===== src/rtl/serial_adder.sv =====
// serial_adder: multi-cycle adder that consumes DIGIT bits of each operand
// per clock through one ripple chain of DIGIT full-adder cells, with the
// carry held in a register between digits. A result takes WIDTH/DIGIT cycles.
// Optional build macro SERIAL_ADDER_SUB_EN adds a 'sub' input that turns the
// operation into A - B (computed as A + ~B + 1; carry=1 means no borrow).
// WIDTH must be a multiple of DIGIT.
module serial_adder #(
   parameter int WIDTH = 16,
   parameter int DIGIT = 1
) (
   input  logic             clk,
   input  logic             reset,
   input  logic             start,
`ifdef SERIAL_ADDER_SUB_EN
   input  logic             sub,
`endif
   input  logic [WIDTH-1:0] inA,
   input  logic [WIDTH-1:0] inB,
   input  logic             inCarry,
   output logic             busy,
   output logic             done,
   output logic [WIDTH-1:0] sum,
   output logic             carry
);

   localparam int N  = WIDTH / DIGIT;
   localparam int CW = (N > 1) ? $clog2(N) : 1;
   localparam logic [CW-1:0] LAST = CW'(N - 1);

   localparam logic [0:0] IDLE = 1'b0;
   localparam logic [0:0] RUN  = 1'b1;

   logic [0:0]       state_reg;
   logic [WIDTH-1:0] a_reg;
   logic [WIDTH-1:0] b_reg;
   logic [WIDTH-1:0] part_reg;
   logic             cy_reg;
   logic [CW-1:0]    count_reg;
   logic [WIDTH-1:0] sum_reg;
   logic             carry_reg;
   logic             done_reg;

   // Per-cell propagate/generate terms for the low digit of the operands.
   logic [DIGIT-1:0] prop;
   logic [DIGIT-1:0] gen;
   logic [DIGIT-1:0] digit_sum;
   logic             chain_out;

   // Operand B and the incoming carry as seen by the chain; subtraction
   // inverts B and forces a carry-in of one at capture time.
   logic [WIDTH-1:0] b_load;
   logic             cy_load;

   // Partial result: the new digit enters at the top and everything moves
   // down by DIGIT, so after N steps digit 0 sits at the LSB.
   logic [WIDTH+DIGIT-1:0] part_cat;
   logic [WIDTH-1:0]       part_next;

   genvar gi;
   generate
      for (gi = 0; gi < DIGIT; gi++) begin : g_cell
         assign prop[gi] = a_reg[gi] ^ b_reg[gi];
         assign gen[gi]  = a_reg[gi] & b_reg[gi];
      end
   endgenerate

   // Ripple the registered carry through the DIGIT full-adder cells.
   always_comb begin
      logic c;
      c         = cy_reg;
      digit_sum = '0;
      for (int i = 0; i < DIGIT; i++) begin
         digit_sum[i] = prop[i] ^ c;
         c            = gen[i] | (prop[i] & c);
      end
      chain_out = c;
   end

`ifdef SERIAL_ADDER_SUB_EN
   assign b_load  = sub ? ~inB : inB;
   assign cy_load = sub ? 1'b1 : inCarry;
`else
   assign b_load  = inB;
   assign cy_load = inCarry;
`endif

   assign part_cat  = {digit_sum, part_reg};
   assign part_next = part_cat[WIDTH+DIGIT-1:DIGIT];

   // Control FSM and datapath registers: capture in IDLE, one digit per RUN cycle.
   always_ff @(posedge clk) begin
      if (reset) begin
         state_reg <= IDLE;
         a_reg     <= '0;
         b_reg     <= '0;
         part_reg  <= '0;
         cy_reg    <= 1'b0;
         count_reg <= '0;
         sum_reg   <= '0;
         carry_reg <= 1'b0;
         done_reg  <= 1'b0;
      end else begin
         done_reg <= 1'b0;
         case (state_reg)
            IDLE: begin
               if (start) begin
                  a_reg     <= inA;
                  b_reg     <= b_load;
                  cy_reg    <= cy_load;
                  part_reg  <= '0;
                  count_reg <= '0;
                  state_reg <= RUN;
               end
            end
            RUN: begin
               a_reg     <= a_reg >> DIGIT;
               b_reg     <= b_reg >> DIGIT;
               part_reg  <= part_next;
               cy_reg    <= chain_out;
               count_reg <= count_reg + CW'(1);
               if (count_reg == LAST) begin
                  sum_reg   <= part_next;
                  carry_reg <= chain_out;
                  done_reg  <= 1'b1;
                  state_reg <= IDLE;
               end
            end
            default: state_reg <= IDLE;
         endcase
      end
   end

   assign busy  = (state_reg == RUN);
   assign done  = done_reg;
   assign sum   = sum_reg;
   assign carry = carry_reg;

endmodule


===== config.mk =====
export PLATFORM = asap7
export DESIGN_NAME = serial_adder
export DESIGN_NICKNAME = d
export VERILOG_FILES = /design/src/rtl/serial_adder.sv
export SDC_FILE = /design/constraint.sdc
export NUM_CORES = 1
export LEC_CHECK = 0
export BUFFER_PORTS_ARGS = -buffer_cell BUFx2_ASAP7_75t_R
export CAP_MARGIN = 20
export CELL_PAD_IN_SITES_DETAIL_PLACEMENT = 0
export CELL_PAD_IN_SITES_GLOBAL_PLACEMENT = 1
export CORE_AREA = 1 1 10.7 10.9
export CORNER = TC
export DETAILED_ROUTE_END_ITERATION = 10
export DIE_AREA = 0 0 11.7 11.9
export PLACE_DENSITY = 0.85
export SYNTH_ARGS = -nofsm -noshare
export SYNTH_HDL_FRONTEND = slang
export SYNTH_SLANG_ARGS = --single-unit
export TNS_END_PERCENT = 1

===== constraint.sdc =====
# times in ps, capacitances in fF
create_clock -name clk -period 445 [get_ports clk]
set_input_delay 44.5 -clock clk [delete_from_list [all_inputs] [get_ports clk]]
set_output_delay 44.5 -clock clk [all_outputs]
set_load 10 [all_outputs]

; ---- Word level (Yosys, flattened, before mapping)
; Cells that the tools add are included.
[word_totals]
wordCells = 34
ff_bits = 72
inputBits = 36
[op_classes]
reduce_logical = 2
eq_ne = 2
n_bitwise = 6
addsub = 1
mux = 14
[op_table]
columns = cell, n
row1 = $pmux W16 S2, 3
row2 = $mux W16, 3
row3 = $pmux W4 S2, 1
row4 = $add A4 B1 Y4 const B, 1
row5 = $eq A4 B4 Y1 const B, 1
row6 = $mux W1, 4
row7 = $mux W4, 1
row8 = $pmux W1 S2, 2
row9 = $and A1 B1 Y1, 2
row10 = $ne A2 B2 Y1 const B, 1
row11 = $reduce_and A2 Y1, 1
row12 = $reduce_or A2 Y1, 1
row13 = $xor A1 B1 Y1, 2
row14 = $not A1 Y1, 1
row15 = $or A1 B1 Y1, 1

; ---- Depth between registers and ports, before layout
[depth]
ltp_word = 4
ltp_mapped = 6
ltp_nobuf = 4

; ---- Least setup slack after synthesis
; Ideal clock, no wire load.
[synth_timing]
path_kind = flip-flop to flip-flop
startpoint = register count_reg[1]
endpoint = register sum_reg[10] (netlist: sum[10])
n_path_buf = 2
path_stages_with_launch = 6
arrival_time_ps = 216.6
path_slack_ps = 207.4
required_ps = 423.9
cell_sequence = DFFHQNx1 -> OR5x1 -> OR2x2 -> BUFx12f -> BUFx12f -> OAI22x1
[synth_via]
elab_chain_cells = 2
[synth_lines]
columns = element, line_no
row1 = from (decl), 38  ; logic [CW-1:0] count_reg;
row2 = from (signal assigned), 120  ; count_reg <= count_reg + CW'(1);
row3 = $eq A4 B4 Y1, 121  ; if (count_reg == LAST) begin
row4 = $reduce_and A2 Y1 (no line), -
row5 = to (signal assigned), 122  ; sum_reg <= part_next;
row6 = to (decl), 39  ; logic [WIDTH-1:0] sum_reg;
; No other way between the ends.
; A chain may end at the register's enable or synchronous reset.

; ---- Worst setup path after layout
[layout_timing]
startpoint = register state_reg (netlist: busy)
endpoint = output port busy
[layout_rtl]
columns = element, line_no
row1 = from (decl), 33  ; logic [0:0] state_reg;
row2 = from (signal assigned), 93  ; state_reg <= IDLE;
row3 = from (signal assigned), 112  ; state_reg <= RUN;
row4 = from (signal assigned), 125  ; state_reg <= IDLE;
row5 = to (decl), 20  ; output logic busy,
; No word-level cell between the ends.

==> flow_summary.toml <==
[worst_setup_path]
setup.worst_path.end_class = "primary output"
arrival_ps = 354
startpoint = "busy$_SDFF_PP0_"
crit_type = "reg -> out"
startpoint_type = "flop"
reg2reg_from = "busy$_SDFF_PP0_"
critPathRequiredTime_ps = 401
crit_fanout = 38

[placed_design]
dpl.cell_count = 405
dp_hpwl_um = 455
io_buffers = 54
gp_congestion = 0.510

[floorplanning]
die_x_um = 11.7
io_pins = 55
die_h_um = 11.9
dieArea_um2 = 139
core-area_um2 = 94.0
num_rows = 36
start_util = 0.489

[pwr]
max-vdd-ir-drop_mv = 3.01
p_leak_uw = 0.0395
powerDensity_nw_per_um2 = 7430

[timing]
skew_ps = 5.68
hold_violations = 0
min_period_ps = 399
slew_headroom = 0.461
setup-tns-final_ps = 0
setup_viol = 0
max_freq_mhz = 2510
layout_worst_path_cycle_share = 0.896
slew_viol_final = 0
rsz0062_at_grt = "false"
tightest_slew_ps = 172

[routing]
routed_wl_um = 718
num_vias = 2828
drtIter0Drc = 58
wl_m4_um = 52
wl_m3_um = 307
first_pass_iters = 2
wl_m2_um = 321
vias_per_cell = 6.72
drcViolationCount = 0
ant_nets = 0
wl_per_cell_um = 1.71

[finish]
nets = 381
seqCellArea_um2 = 20.7
fillers = 472
syn2layout_area_growth_pct = 12.1
layout.cells.non_filler = 421
insertedDiodeCount = 0
multi_input_area_um2 = 21.4
layout-drive-gt1-share = 0.364

[clock_tree]
ctsLongestPathBuffers = 2
post_cts_resized = 0
h-tree-depth = 3
clock-sinks = 71
post-cts-setup-buffers = 0
path_clk_slew_ps = 34
postCtsHoldBufs = 0
cts_made_buffers = 9
clk_latency_ps = 64
cts_tree = "done"
cts-root-buf = "BUFx2"

[synthesis]
synth_cells = 306
synth_nets = 343
synth-seq-area-share = 0.451
synth.distinct_cells = 25
synth_area_um2 = 45.9
ys_seq_elements = 71
syn_avg_cell_area_um2 = 0.150
yosys_warnings = 1

[hold_path]
holdCritStartpoint = "inA[15]"
hp-class = "in -> reg"

[run_status]
status = "finished clean"

[run]
cap_violations = 0

[global_routing]
grt_pass1_wl_mm = 1.21
grt_usage = 0.0661
grt_overflow = 0
first_global_vias = 2773
grt_max_degree = 49
[area by class of cell]
class | count | area share
multi-input combinational | 180 | 0.416
sequential | 71 | 0.402
inverter | 24 | 0.0210
clock inverter | 3 | 0.00425
clock buffer | 13 | 0.0314
timing repair buffer | 58 | 0.0844
tap | 72 | 0.0408
[through the flow]
step                setup slack (ps)  hold WS (ps)   util  total power [uW]  instance area [um^2]
floorplan                        207          50.1      -               249                  45.9
global placement                 126          52.5  0.528               256                  49.6
detailed placement               123          52.3  0.528               256                  49.6
CTS                             47.4          10.2  0.548               385                  51.5
global route                    29.3          7.67  0.548               393                  51.5
finish                          46.2          12.6  0.548               383                  51.5
[per-layer routing]
metal,track usage,share of wire,up-vias
M7,0,0,-
M6,0,0,0
M5,0.0323,0.052,0
M4,0.0214,0.072,38
M3,0.116,0.43,116
M2,0.157,0.45,1523
M1,-,-,1151
[cells in the mapped netlist (all sizes together)]
cell	number	area share
OA211	32	0.081
AOI21	18	0.046
OAI22	17	0.054
BUF	31	0.060
NOR3	1	0.0035
NAND2	34	0.066
OR3	19	0.036
FA	1	0.0044
AND3	2	0.0038
OR5	1	0.0025
NOR2	2	0.0038
XOR2	1	0.0035
OA21	1	0.0022
INV	24	0.023
AO21	2	0.0038
OR2	16	0.030
AOI211	31	0.12
AOI221	1	0.0044
OR4	1	0.0022
DFFHQN	71	0.45
[cell families (layout without fill, tap and decap cells)]
family                     Yosys count  in the layout  share of synthesized area
AOI/OAI and AO/OA                  102            102                      0.310
xor gates and xnor gates             1              1                    0.00349
buffers and inverters               55             98                     0.0829
DFF                                 71             71                      0.451
and+or+nand+nor                     76             76                      0.149
adders and majority gates            1              1                    0.00445
[power by group]
part	internal, uW	total, uW	switching (uW)	leakage (uW)
logic	19.7	44.5	24.7	0.0214
clock network	67.9	135	67.1	0.00231
registers	197	203	6.31	0.0158
total	284	383	98.1	0.0395
[cells in the final DEF, fill, tap and decap left out, types with 2 or more instances in the layout]
master	synthesis	routed
DFFHQNx1	71	71
BUFx2	26	63
NAND2x1	33	33
OA211x2	32	32
AOI211x1	31	31
INVx1	23	22
OR3x1	19	19
AOI21x1	18	18
OAI22x1	17	17
OR2x2	16	16
INVx3	0	3
BUFx3	2	3
INVx2	1	2
NOR2x1	2	2
AO21x1	2	2
AND3x1	2	2
BUFx10	0	2
[worst max-delay path: stages (launching register included)]
cell,delay [ps]
DFFHQNx1,115
INVx2,99
BUFx2,66
[path summary, 6_finish.rpt]
check | end | slack, ps | cells past startpoint
min | a_reg[15]$_SDFFE_PP0P_ | 13 | 3
max reg2reg | b_reg[12]$_SDFFE_PP0P_ | 116 | 3
min reg2reg | sum[7]$_SDFFE_PP0P_ | 48 | 1
max | busy | 46 | 2
Note: power is estimated with default switching activity, not from simulation.
